<file path="config.mk">
export PLATFORM = asap7
export DESIGN_NAME = cpu_lsu
export DESIGN_NICKNAME = d
export VERILOG_FILES = /design/src/rtl/cpu_lsu_pkg.sv /design/src/rtl/cpu_lsu_lane.sv /design/src/rtl/cpu_lsu.sv
export SDC_FILE = /design/constraint.sdc
export NUM_CORES = 1
export LEC_CHECK = 0
export ABC_AREA = 1
export BUFFER_PORTS_ARGS = -buffer_cell BUFx2_ASAP7_75t_R
export CORE_MARGIN = 2
export CORE_UTILIZATION = 45
export CORNER = BC
export CTS_BUF_LIST = BUFx4_ASAP7_75t_R BUFx8_ASAP7_75t_R
export DETAILED_ROUTE_END_ITERATION = 8
export PLACE_DENSITY = 0.84
export SETUP_SLACK_MARGIN = 2.0
export SLEW_MARGIN = 40
export SYNTH_ARGS = -nofsm -noshare
export SYNTH_HDL_FRONTEND = slang
export SYNTH_SLANG_ARGS = --single-unit
</file>
<file path="constraint.sdc">
# times in ps, capacitances in fF
create_clock -name clk -period 230 [get_ports clk]
set_clock_uncertainty 5 [all_clocks]
set_input_delay 46 -clock clk [delete_from_list [all_inputs] [get_ports clk]]
set_output_delay 46 -clock clk [all_outputs]
set_load 5 [all_outputs]
</file>
<file path="src/rtl/cpu_lsu_pkg.sv">
// Shared types for the load/store unit: opcodes, FSM states, access sizes,
// the decoded-opcode record and small decode helpers.
package cpu_lsu_pkg;

    localparam int unsigned LSU_DATA_W = 32;
    localparam int unsigned LSU_LANES  = 4;

    typedef enum logic [3:0] {
        OP_NOP = 4'd0,
        OP_ADD = 4'd1,
        OP_SUB = 4'd2,
        OP_AND = 4'd3,
        OP_OR  = 4'd4,
        OP_LB  = 4'd5,
        OP_LBU = 4'd6,
        OP_LH  = 4'd7,
        OP_LHU = 4'd8,
        OP_LW  = 4'd9,
        OP_SB  = 4'd10,
        OP_SH  = 4'd11,
        OP_SW  = 4'd12
    } opcode_t;

    typedef enum logic [1:0] {
        LSU_IDLE   = 2'd0,
        LSU_ACCESS = 2'd1,
        LSU_DONE   = 2'd2
    } lsu_state_t;

    typedef enum logic [1:0] {
        SZ_BYTE = 2'd0,
        SZ_HALF = 2'd1,
        SZ_WORD = 2'd2
    } lsu_size_t;

    // Decoded view of an opcode as seen by the LSU.
    typedef struct packed {
        logic      is_load;
        logic      is_store;
        logic      is_unsigned;
        lsu_size_t size;
    } lsu_op_info_t;

    // Map an opcode to load/store kind, size and extension; non-memory ops decode to all-zero.
    function automatic lsu_op_info_t decode_op(input opcode_t op);
        lsu_op_info_t info;
        info = '0;
        case (op)
            OP_LB:  begin info.is_load = 1'b1; info.size = SZ_BYTE; end
            OP_LBU: begin info.is_load = 1'b1; info.size = SZ_BYTE; info.is_unsigned = 1'b1; end
            OP_LH:  begin info.is_load = 1'b1; info.size = SZ_HALF; end
            OP_LHU: begin info.is_load = 1'b1; info.size = SZ_HALF; info.is_unsigned = 1'b1; end
            OP_LW:  begin info.is_load = 1'b1; info.size = SZ_WORD; end
            OP_SB:  begin info.is_store = 1'b1; info.size = SZ_BYTE; end
            OP_SH:  begin info.is_store = 1'b1; info.size = SZ_HALF; end
            OP_SW:  begin info.is_store = 1'b1; info.size = SZ_WORD; end
            default: info = '0;
        endcase
        return info;
    endfunction

    // True when the byte offset is not a multiple of the access size.
    function automatic logic is_misaligned(input lsu_size_t size, input logic [1:0] offset);
        logic mis;
        case (size)
            SZ_HALF: mis = offset[0];
            SZ_WORD: mis = |offset;
            default: mis = 1'b0;
        endcase
        return mis;
    endfunction

endpackage

</file>
<file path="src/rtl/cpu_lsu_lane.sv">
// Byte-lane steering for the LSU (purely combinational).
//   i_size, i_unsigned, i_offset : access shape
//   i_store_data                 : register value to store (datum in low bits)
//   i_readdata                   : raw bus read word
//   o_byteenable_c               : active lanes for the access
//   o_writedata_c                : store datum replicated onto its lanes
//   o_load_data_c                : selected lane(s), sign/zero-extended
// Half accesses ignore offset[0]; word accesses ignore the offset entirely.
module cpu_lsu_lane
    import cpu_lsu_pkg::*;
(
    input  lsu_size_t                i_size,
    input  logic                     i_unsigned,
    input  logic [1:0]               i_offset,
    input  logic [LSU_DATA_W-1:0]    i_store_data,
    input  logic [LSU_DATA_W-1:0]    i_readdata,
    output logic [LSU_LANES-1:0]     o_byteenable_c,
    output logic [LSU_DATA_W-1:0]    o_writedata_c,
    output logic [LSU_DATA_W-1:0]    o_load_data_c
);

    logic [7:0]  w_byte;
    logic [15:0] w_half;

    // Lane selection for loads.
    assign w_byte = i_readdata[{i_offset, 3'b000} +: 8];
    assign w_half = i_offset[1] ? i_readdata[31:16] : i_readdata[15:0];

    always_comb begin
        o_byteenable_c = '0;
        o_writedata_c  = '0;
        o_load_data_c  = '0;
        case (i_size)
            SZ_BYTE: begin
                o_byteenable_c = 4'b0001 << i_offset;
                o_writedata_c  = {4{i_store_data[7:0]}};
                o_load_data_c  = i_unsigned ? {24'b0, w_byte} : {{24{w_byte[7]}}, w_byte};
            end
            SZ_HALF: begin
                o_byteenable_c = i_offset[1] ? 4'b1100 : 4'b0011;
                o_writedata_c  = {2{i_store_data[15:0]}};
                o_load_data_c  = i_unsigned ? {16'b0, w_half} : {{16{w_half[15]}}, w_half};
            end
            SZ_WORD: begin
                o_byteenable_c = 4'b1111;
                o_writedata_c  = i_store_data;
                o_load_data_c  = i_readdata;
            end
            default: begin
                o_byteenable_c = '0;
                o_writedata_c  = '0;
                o_load_data_c  = '0;
            end
        endcase
    end

endmodule

</file>
<file path="src/rtl/cpu_lsu.sv">
// Load/store unit: runs one Avalon-style read or write per request and
// returns an aligned, extended load value for write-back.
//   clk, reset_i            : clock, async active-high reset
//   start_i, opcode_i       : request strobe (sampled in IDLE) and operation
//   address_i, store_data_i : effective address, register value to store
//   busy_o, done_o          : not-idle flag, one-cycle completion pulse
//   load_data_o             : extended load result, held until the next load
//   avm_*                   : Avalon-MM master (address, read, write,
//                             writedata, byteenable, waitrequest, readdata)
//   addr_error_o            : misaligned access flag (only with CPU_LSU_ADDR_ERROR_EN)
// Optional build macro: CPU_LSU_ADDR_ERROR_EN -- misaligned half/word accesses
// complete immediately with addr_error_o instead of running a bus cycle.
module cpu_lsu
    import cpu_lsu_pkg::*;
#(
    parameter int unsigned ADDR_W = 32,
    parameter int unsigned DATA_W = 32
)
(
    input  logic                clk,
    input  logic                reset_i,
    input  logic                start_i,
    input  opcode_t             opcode_i,
    input  logic [ADDR_W-1:0]   address_i,
    input  logic [DATA_W-1:0]   store_data_i,
    output logic                busy_o,
    output logic                done_o,
`ifdef CPU_LSU_ADDR_ERROR_EN
    output logic                addr_error_o,
`endif
    output logic [DATA_W-1:0]   load_data_o,
    output logic [ADDR_W-1:0]   avm_address_o,
    output logic                avm_read_o,
    output logic                avm_write_o,
    output logic [DATA_W-1:0]   avm_writedata_o,
    output logic [3:0]          avm_byteenable_o,
    input  logic                avm_waitrequest_i,
    input  logic [DATA_W-1:0]   avm_readdata_i
);

    lsu_state_t          r_state,     w_state_next;
    logic                r_read,      w_read_next;
    logic                r_write,     w_write_next;
    logic                r_done,      w_done_next;
    logic                r_busy,      w_busy_next;
    logic [ADDR_W-1:0]   r_addr,      w_addr_next;
    logic [3:0]          r_be,        w_be_next;
    logic [DATA_W-1:0]   r_wdata,     w_wdata_next;
    logic [DATA_W-1:0]   r_load_data, w_load_next;
    lsu_size_t           r_size,      w_size_next;
    logic                r_unsigned,  w_unsigned_next;
    logic                r_is_load,   w_is_load_next;
    logic [1:0]          r_off,       w_off_next;
`ifdef CPU_LSU_ADDR_ERROR_EN
    logic                r_addr_err,  w_addr_err_next;
`endif

    lsu_op_info_t        w_in_info;
    logic                w_misaligned;
    lsu_size_t           w_lane_size;
    logic                w_lane_unsigned;
    logic [1:0]          w_lane_off;
    logic [3:0]          w_lane_be;
    logic [DATA_W-1:0]   w_lane_wdata;
    logic [DATA_W-1:0]   w_lane_load;

    assign w_in_info = decode_op(opcode_i);

`ifdef CPU_LSU_ADDR_ERROR_EN
    assign w_misaligned = is_misaligned(w_in_info.size, address_i[1:0]);
`else
    assign w_misaligned = 1'b0;
`endif

    // In IDLE the lane logic shapes the incoming request; afterwards it
    // extracts read data using the latched access shape.
    assign w_lane_size     = (r_state == LSU_IDLE) ? w_in_info.size        : r_size;
    assign w_lane_unsigned = (r_state == LSU_IDLE) ? w_in_info.is_unsigned : r_unsigned;
    assign w_lane_off      = (r_state == LSU_IDLE) ? address_i[1:0]        : r_off;

    cpu_lsu_lane u_lane (
        .i_size         (w_lane_size),
        .i_unsigned     (w_lane_unsigned),
        .i_offset       (w_lane_off),
        .i_store_data   (store_data_i),
        .i_readdata     (avm_readdata_i),
        .o_byteenable_c (w_lane_be),
        .o_writedata_c  (w_lane_wdata),
        .o_load_data_c  (w_lane_load)
    );

    // Next-state and next-output logic; every register holds unless changed.
    always_comb begin
        w_state_next    = r_state;
        w_read_next     = r_read;
        w_write_next    = r_write;
        w_done_next     = 1'b0;
        w_busy_next     = r_busy;
        w_addr_next     = r_addr;
        w_be_next       = r_be;
        w_wdata_next    = r_wdata;
        w_load_next     = r_load_data;
        w_size_next     = r_size;
        w_unsigned_next = r_unsigned;
        w_is_load_next  = r_is_load;
        w_off_next      = r_off;
`ifdef CPU_LSU_ADDR_ERROR_EN
        w_addr_err_next = 1'b0;
`endif
        case (r_state)
            LSU_IDLE: begin
                if (start_i && (w_in_info.is_load || w_in_info.is_store)) begin
                    w_size_next     = w_in_info.size;
                    w_unsigned_next = w_in_info.is_unsigned;
                    w_is_load_next  = w_in_info.is_load;
                    w_off_next      = address_i[1:0];
                    w_busy_next     = 1'b1;
                    if (w_misaligned) begin
                        // Faulting access: complete without touching the bus.
                        w_state_next = LSU_DONE;
                        w_done_next  = 1'b1;
`ifdef CPU_LSU_ADDR_ERROR_EN
                        w_addr_err_next = 1'b1;
`endif
                    end else begin
                        w_state_next = LSU_ACCESS;
                        w_addr_next  = {address_i[ADDR_W-1:2], 2'b00};
                        w_be_next    = w_lane_be;
                        w_wdata_next = w_lane_wdata;
                        w_read_next  = w_in_info.is_load;
                        w_write_next = w_in_info.is_store;
                    end
                end
            end
            LSU_ACCESS: begin
                if (!avm_waitrequest_i) begin
                    w_read_next  = 1'b0;
                    w_write_next = 1'b0;
                    w_state_next = LSU_DONE;
                    w_done_next  = 1'b1;
                    if (r_is_load) begin
                        w_load_next = w_lane_load;
                    end
                end
            end
            LSU_DONE: begin
                w_state_next = LSU_IDLE;
                w_busy_next  = 1'b0;
            end
            default: begin
                w_state_next = LSU_IDLE;
                w_busy_next  = 1'b0;
                w_read_next  = 1'b0;
                w_write_next = 1'b0;
            end
        endcase
    end

    // State and output registers.
    always_ff @(posedge clk or posedge reset_i) begin
        if (reset_i) begin
            r_state     <= LSU_IDLE;
            r_read      <= 1'b0;
            r_write     <= 1'b0;
            r_done      <= 1'b0;
            r_busy      <= 1'b0;
            r_addr      <= '0;
            r_be        <= '0;
            r_wdata     <= '0;
            r_load_data <= '0;
            r_size      <= SZ_BYTE;
            r_unsigned  <= 1'b0;
            r_is_load   <= 1'b0;
            r_off       <= '0;
`ifdef CPU_LSU_ADDR_ERROR_EN
            r_addr_err  <= 1'b0;
`endif
        end else begin
            r_state     <= w_state_next;
            r_read      <= w_read_next;
            r_write     <= w_write_next;
            r_done      <= w_done_next;
            r_busy      <= w_busy_next;
            r_addr      <= w_addr_next;
            r_be        <= w_be_next;
            r_wdata     <= w_wdata_next;
            r_load_data <= w_load_next;
            r_size      <= w_size_next;
            r_unsigned  <= w_unsigned_next;
            r_is_load   <= w_is_load_next;
            r_off       <= w_off_next;
`ifdef CPU_LSU_ADDR_ERROR_EN
            r_addr_err  <= w_addr_err_next;
`endif
        end
    end

    assign busy_o           = r_busy;
    assign done_o           = r_done;
    assign load_data_o      = r_load_data;
    assign avm_address_o    = r_addr;
    assign avm_read_o       = r_read;
    assign avm_write_o      = r_write;
    assign avm_writedata_o  = r_wdata;
    assign avm_byteenable_o = r_be;
`ifdef CPU_LSU_ADDR_ERROR_EN
    assign addr_error_o     = r_addr_err;
`endif

endmodule

</file>
==> impl_metrics.ini, run 1 <==
[status]
outcome = completed

[cells_and_area]
multi_input_area_um2 = 43.0
antenna_cells = 0
final_util_pct = 62.4
final.fill_count = 1067
syn_to_final_growth_pct = 34.1
regArea_um2 = 41.7
drive_gt1_share_pct = 32.9
final_nets = 1185

[min_path]
hold_start = avm_readdata_i[3]
hold_class = in -> reg

[logic_synthesis]
synth_area_per_cell_um2 = 0.134
synth_comb_area_leader = compound AO/OA/AOI/OAI gates
synth_xor_area_share_pct = 0.171
ys_types = 31
syn_area_um2 = 93.8
synth_top_area_share_pct = 44.4
yosys_warnings = 1
synth.ff_latch_count = 110
synth_top_area_cell = DFFASRHQNx1
synth-simple-area-share_pct = 20.0
synth_compound_area_share_pct = 25.2
seq_area_frac_synth_pct = 44.4
syn_inst = 702
synth_area_leaders = DFFASRHQNx1 (44%), AOI21x1 (8.3%), INVx1 (6.6%), NOR2x1 (6.4%), NAND2x1 (6.3%)
synthAdderAreaFrac_pct = 0

[global_routing]
grt_use_total_pct = 8.52
grt.overflow.total = 0
grt_pass1_vias = 7064
grt_pass1_wl_mm = 3.76
grt_max_degree = 41

[cts]
cts.sinks = 110
cts_tree = done
cts-root-buf = BUFx4
cts.path.max_buffers = 2
cts-htree-levels = 3
path_clk_slew_ps = 28
cts_buffers = 9
clkLatencyLatePin_ps = 53

[power_and_ir_drop]
seqPwrFrac_pct = 32.4
p_leak_nw = 62.0
power_density_nw_per_um2 = 30600
peakVddDrop_uv = 8570
power_frac_comb_pct = 57.0
clkPwrFrac_pct = 10.7
p_int_mw = 2.04
switchingPower_mw = 1.82
p_sw_share_pct = 47.2

[sta]
slew_headroom_pct = 67.3
setup_viol = 0
grt_setup_unrepaired = yes
timing.fmax_mhz = 4430
period_minus_slack_ps = 226
worst_slack_ps = 4.43
worstMarginPinSlew_ps = 105
period_share_pct = 98.1
drv_slew = 0
finalHoldViolations = 0

[drt]
ant_nets = 0
wl_per_cell_um = 2.04
via_per_inst = 6.36
drc = 0
wirelength_mm = 2.43
drt_iter0_drc = 124
num_vias = 7574
drt_first_pass_iters = 4

[critical_path]
cp-end-kind = register
cp.arrival_ps = 259
r2r_end = load_data_o[23]
r2r_start = r_state[0]
rrSetupSlack_ps = 4
slowest_delay_ps = 54
critPathLaunch = r_state[0]
slowest_stage = DFFASRHQNx1
endpoint = load_data_o[23]
cp.required_ps = 263
rr_worst_depth = 10
path_cells = NAND2x2 > BUFx3 > NAND2x2 > OAI21x1 > BUFx6f > NOR2x2 > AND2x4 > OAI21x1 > BUFx6f > AOI21x1
worstSetupPathType = reg -> reg
startpoint_type = register
cp_max_fo = 7

[place]
place.gp.congestion = 0.580
hpwlAfterDp_mm = 1.96
port_buffers = 205
place_ws_ps = 0.516

[flow_run]
maxCapViolCount = 0

[floorplanning]
num_rows = 52
die_h_um = 18.4
start_util_pct = 46.5
ios = 208
design.die.area_um2 = 340
core_area_um2 = 202
die-width_um = 18.4
[metrics by stage]
step	hold slack, ps	cells	power [mW]	setup TNS (ps)	instance area [µm²]
floorplan	33.3	812	2.82	-520	98.9
global placement	34.4	1141	3.41	0	120
detailed placement	34.8	1141	3.43	0	120
CTS	0.485	1177	3.84	0	124
global route	0.0361	1190	3.99	-33.9	126
finish	1.74	1190	3.85	0	126
[worst min-delay path by stage]
stage                                to  slack [ps]  cells past startpoint
floorplan           avm_writedata_o[24]          33                      1
global placement    avm_writedata_o[27]          34                      1
detailed placement  avm_writedata_o[31]          35                      1
CTS                 avm_writedata_o[25]         0.5                      3
global route             load_data_o[2]        0.04                      3
finish                   load_data_o[3]           2                      3
[cells by family (layout without fill, tap and decap cells)]
family          Yosys count  count (layout)
compound gates          204             204
xor+xnor                  1               1
buf+inv                 183             457
flops                   110             110
other cells               2             112
simple gates            202             202
[synth_stat cells (all sizes together)]
cell type and instances:
INV 147, AND2 3, OR2 1, NOR3 6
XOR2 1, BUF 36, AOI21 67, DFFASRHQN 110
AOI211 6, OA22 2, AO32 1, TIEHI 1
AO21 47, OAI21 26, NOR2 71, TIELO 1
OA21 19, AND3 47, NAND3 3, AOI22 36
NAND2 71
[power by group through the flow]
stage	logic, mW	registers [mW]	clock network [mW]
3_5_place_dp	2.16	1.27	0
6_report	2.20	1.25	0.411
4_1_cts	2.18	1.25	0.415
2_1_floorplan	1.57	1.25	0
3_3_place_gp	2.15	1.26	0
5_1_grt	2.29	1.26	0.434
[cell type report]
| cell class | count | area share [%] |
|---|---|---|
| well taps | 104 | 2.41 |
| clock buffers | 9 | 0.730 |
| repair buffers | 294 | 19.0 |
| inverters | 147 | 5.29 |
| multi-input cells | 407 | 34.2 |
| flip-flops and latches | 110 | 33.1 |
| clock inverters | 7 | 1.27 |
| tie cells | 112 | 3.89 |
[timing repair]
item,4_1_cts,5_1_grt
setup endpoints to repair,15,43
setup buffers,3,6
pin swaps,1,15
hold buffers,17,5
resized for setup,1,12
endpoints found under the hold margin,17,8
cloned,0,2
[routing by layer]
metal / up-vias / routed length (µm) / global-route usage [%]
M5: 0 / 195 / 4.21
M7: - / 0 / 0
M4: 144 / 349 / 5.01
M2: 3970 / 797 / 17.6
M3: 585 / 1090 / 15.5
M6: 0 / 0 / 0
M1: 2875 / - / -
[layout by cell type, fill, tap and decap left out, types with 2 or more instances in the layout]
master / instances
NOR2x1: 66
CKINVDCx8: 2
NOR2x2: 5
OA22x2: 2
INVx3: 4
NAND3x1: 2
AOI211x1: 6
AOI22x1: 36
NAND2x2: 7
AO21x1: 47
AOI21x1: 67
INVx5: 3
BUFx3: 40
INVx1: 139
BUFx2: 227
OAI21x1: 26
AND2x4: 2
AND3x1: 47
NAND2x1: 64
TIELOx1: 2
DFFASRHQNx1: 110
TIEHIx1: 110
BUFx6f: 26
NOR3x1: 6
BUFx4: 9
OA21x2: 19
INVx2: 3
[critical path: cells and delay by family (launching register included)]
family / cells / cell delay (ps)
AO/OA/AOI/OAI: 3 / 41
flip-flops: 1 / 54
AND/OR/NAND/NOR: 4 / 50
buffers and inverters: 3 / 59
[sequential cells by signal (all words and copies together), names as in the netlist]
name              count
load_data_o          32
avm_write_o           1
done_o                1
avm_byteenable_o      4
r_size                2
avm_read_o            1
r_state               2
r_is_load             1
r_off                 2
busy_o                1
avm_writedata_o      32
r_unsigned            1
avm_address_o        30
Note: power is estimated with default switching activity, not from simulation.
==> run 2: changes to the inputs <==
--- a/config.mk
+++ b/config.mk
@@ -6,15 +6,17 @@
 export NUM_CORES = 1
 export LEC_CHECK = 0
 export ABC_AREA = 1
-export BUFFER_PORTS_ARGS = -buffer_cell BUFx2_ASAP7_75t_R
+export BUFFER_PORTS_ARGS = -buffer_cell BUFx4_ASAP7_75t_R
 export CORE_MARGIN = 2
 export CORE_UTILIZATION = 45
 export CORNER = BC
 export CTS_BUF_LIST = BUFx4_ASAP7_75t_R BUFx8_ASAP7_75t_R
 export DETAILED_ROUTE_END_ITERATION = 8
-export PLACE_DENSITY = 0.84
+export PLACE_DENSITY = 0.83
 export SETUP_SLACK_MARGIN = 2.0
 export SLEW_MARGIN = 40
 export SYNTH_ARGS = -nofsm -noshare
 export SYNTH_HDL_FRONTEND = slang
+export SYNTH_HIERARCHICAL = 1
+export SYNTH_MINIMUM_KEEP_SIZE = 0
 export SYNTH_SLANG_ARGS = --single-unit
==> impl_metrics.ini, run 2 <==
[power_and_ir_drop]
p_leak_nw = 81.9
peakVddDrop_uv = 8360
power_density_nw_per_um2 = 28500
finalPower_mw = 4.17

[cells_and_area]
stdcell_count = 1306
final_nets = 1293
postLayoutCellArea_um2 = 146
antenna_cells = 0
final.fill_count = 1166
drive_gt1_share_pct = 33.6
layout_common_cells = BUFx4 (215), OAI21x1 (177), INVx1 (113)
final_common_cell = BUFx4
syn_to_final_growth_pct = 37.2

[cts]
cts_buffers = 9
cts.sinks = 110
cts.path.max_buffers = 2
cts-root-buf = BUFx4
clkLatencyLatePin_ps = 51
cts-htree-levels = 3
cts_tree = done
path_clk_slew_ps = 25

[logic_synthesis]
synth_top_area_share_pct = 39.2
yosys-top-cells-count = OAI21x1 (177), INVx1 (117), DFFASRHQNx1 (110), NAND2x1 (81), AOI21x1 (68)
yosysMostFrequentCell = OAI21x1
ys.flop_type = DFFASRHQNx1
ys_types = 28
synth_area_per_cell_um2 = 0.132
seq_area_frac_synth_pct = 39.2
syn_area_um2 = 106
yosys_warnings = 33
synth.ff_latch_count = 110
synth_area_leaders = DFFASRHQNx1 (39%), OAI21x1 (19%), AOI21x1 (7.5%), NAND2x1 (6.7%), AND3x1 (5.3%)
syn_inst = 805
synth_top_area_cell = DFFASRHQNx1
ys_async_sr_fraction_pct = 100

[sta]
whs_ps = 3.68
period_share_pct = 106
slew_headroom_pct = 69.8
period_minus_slack_ps = 244
fin_setup_tns_ps = -413
timing.fmax_mhz = 4100
grt_setup_unrepaired = yes
worstMarginPinSlew_ps = 96.5
worst_slack_ps = -14.0
drv_slew = 0
finalHoldViolations = 0
setup_viol = 49

[critical_path]
worstSetupPathType = reg -> reg
cp.arrival_ps = 278
cp-end-kind = register
startpoint_type = register
rrSetupSlack_ps = -14
cp_max_fo = 8
cp.required_ps = 264

[drt]
via_per_inst = 6.70
wirelength_m2_um = 995
drt_first_pass_iters = 3
drc = 0
wl_m3_mm = 1.32
wl_m4_um = 303
wirelength_mm = 2.86
drt_iter0_drc = 161
num_vias = 8746
ant_nets = 0
wl_per_cell_um = 2.19

[global_routing]
grt_max_degree = 47
grt.overflow.total = 0
grt_use_total_pct = 9.05
grt_pass1_wl_mm = 4.44
grt_pass1_vias = 8146

[floorplanning]
ios = 208
design.die.area_um2 = 376
start_util_pct = 46.1
die_h_um = 19.4
die-width_um = 19.4
num_rows = 56
core_area_um2 = 231

[status]
violations = setup timing
outcome = finished, violations left

[flow_run]
maxCapViolCount = 0

[place]
port_buffers = 205
dpl-instance-area_um2 = 138
dp.cells = 1246
hpwlAfterDp_mm = 2.24
place.gp.congestion = 0.584

[min_path]
hold_class = in -> reg
[run 2: through the flow]
step,util (%),setup slack (ps)
after CTS,62.5,-10.5
after floorplan,-,-57.4
after global placement,59.8,-48.4
after global routing,63.2,-21.0
final,63.2,-14.0
after detailed placement,59.8,-48.3
[run 2: worst paths after layout]
| path | depth (start not counted) | to | start |
|---|---|---|---|
| min in group asynchronous | 2 | avm_writedata_o[15] | reset_i |
| hold / removal | 3 | r_off[0] | address_i[0] |
| max in group asynchronous | 3 | avm_writedata_o[30] | reset_i |
| hold reg to reg | 1 | avm_writedata_o[25] | avm_writedata_o[25] |
| setup / recovery | 12 | load_data_o[10] | r_state[1] |
| setup reg to reg | 12 | load_data_o[10] | r_state[1] |
[run 2: kinds of logic (layout without fill, tap and decap cells)]
group                     after synthesis  in the layout  synth area share (%)
AOI/OAI and AO/OA                     318            318                  33.6
buffers and inverters                 188            466                  11.2
and+or+nand+nor                       186            187                  15.8
DFF                                   110            110                  39.2
other                                   2            112                0.0822
xor gates and xnor gates                1              1                 0.151
[run 2: worst max-delay path: stages, from the launching register on]
cell and delay [ps]:
DFFASRHQNx1 52, AND2x4 22, NOR2x1 8, AO21x1 19
BUFx6f 16, INVx6 9, NAND2x2 6, AOI21x1 10
OAI21x1 16, BUFx6f 21, OAI21x1 11, AND3x1 19
AO21x1 12
[run 2: power breakdown]
part	switching [mW]	internal [mW]	total, mW
sequential	0.192	1.07	1.26
clock	0.269	0.128	0.397
combinational	1.40	1.11	2.51
[run 2: repair_timing]
item	CTS	global route
gates cloned	4	1
gates resized for setup	32	31
hold buffers	30	2
pin swaps	5	17
endpoints found under the hold margin	30	2
endpoints found under the setup margin	66	66
setup buffers	6	2
[run 2: routing by layer]
metal / track usage (%) / vias up
M7: 0 / -
M6: 0 / 0
M5: 5.06 / 2
M4: 2.55 / 164
M3: 16.9 / 619
M2: 20.1 / 4670
M1: - / 3291
[run 2: cell type report]
cell class / count / area, µm² / share of cell area [%]
well taps: 112 / 3.27 / 2.24
clock inverters: 6 / 1.05 / 0.719
clock buffers: 10 / 1.02 / 0.699
flip-flops and latches: 110 / 41.7 / 28.6
multi-input cells: 506 / 54.0 / 37.0
tie cells: 112 / 4.90 / 3.36
inverters: 122 / 5.66 / 3.87
repair buffers: 328 / 34.4 / 23.6
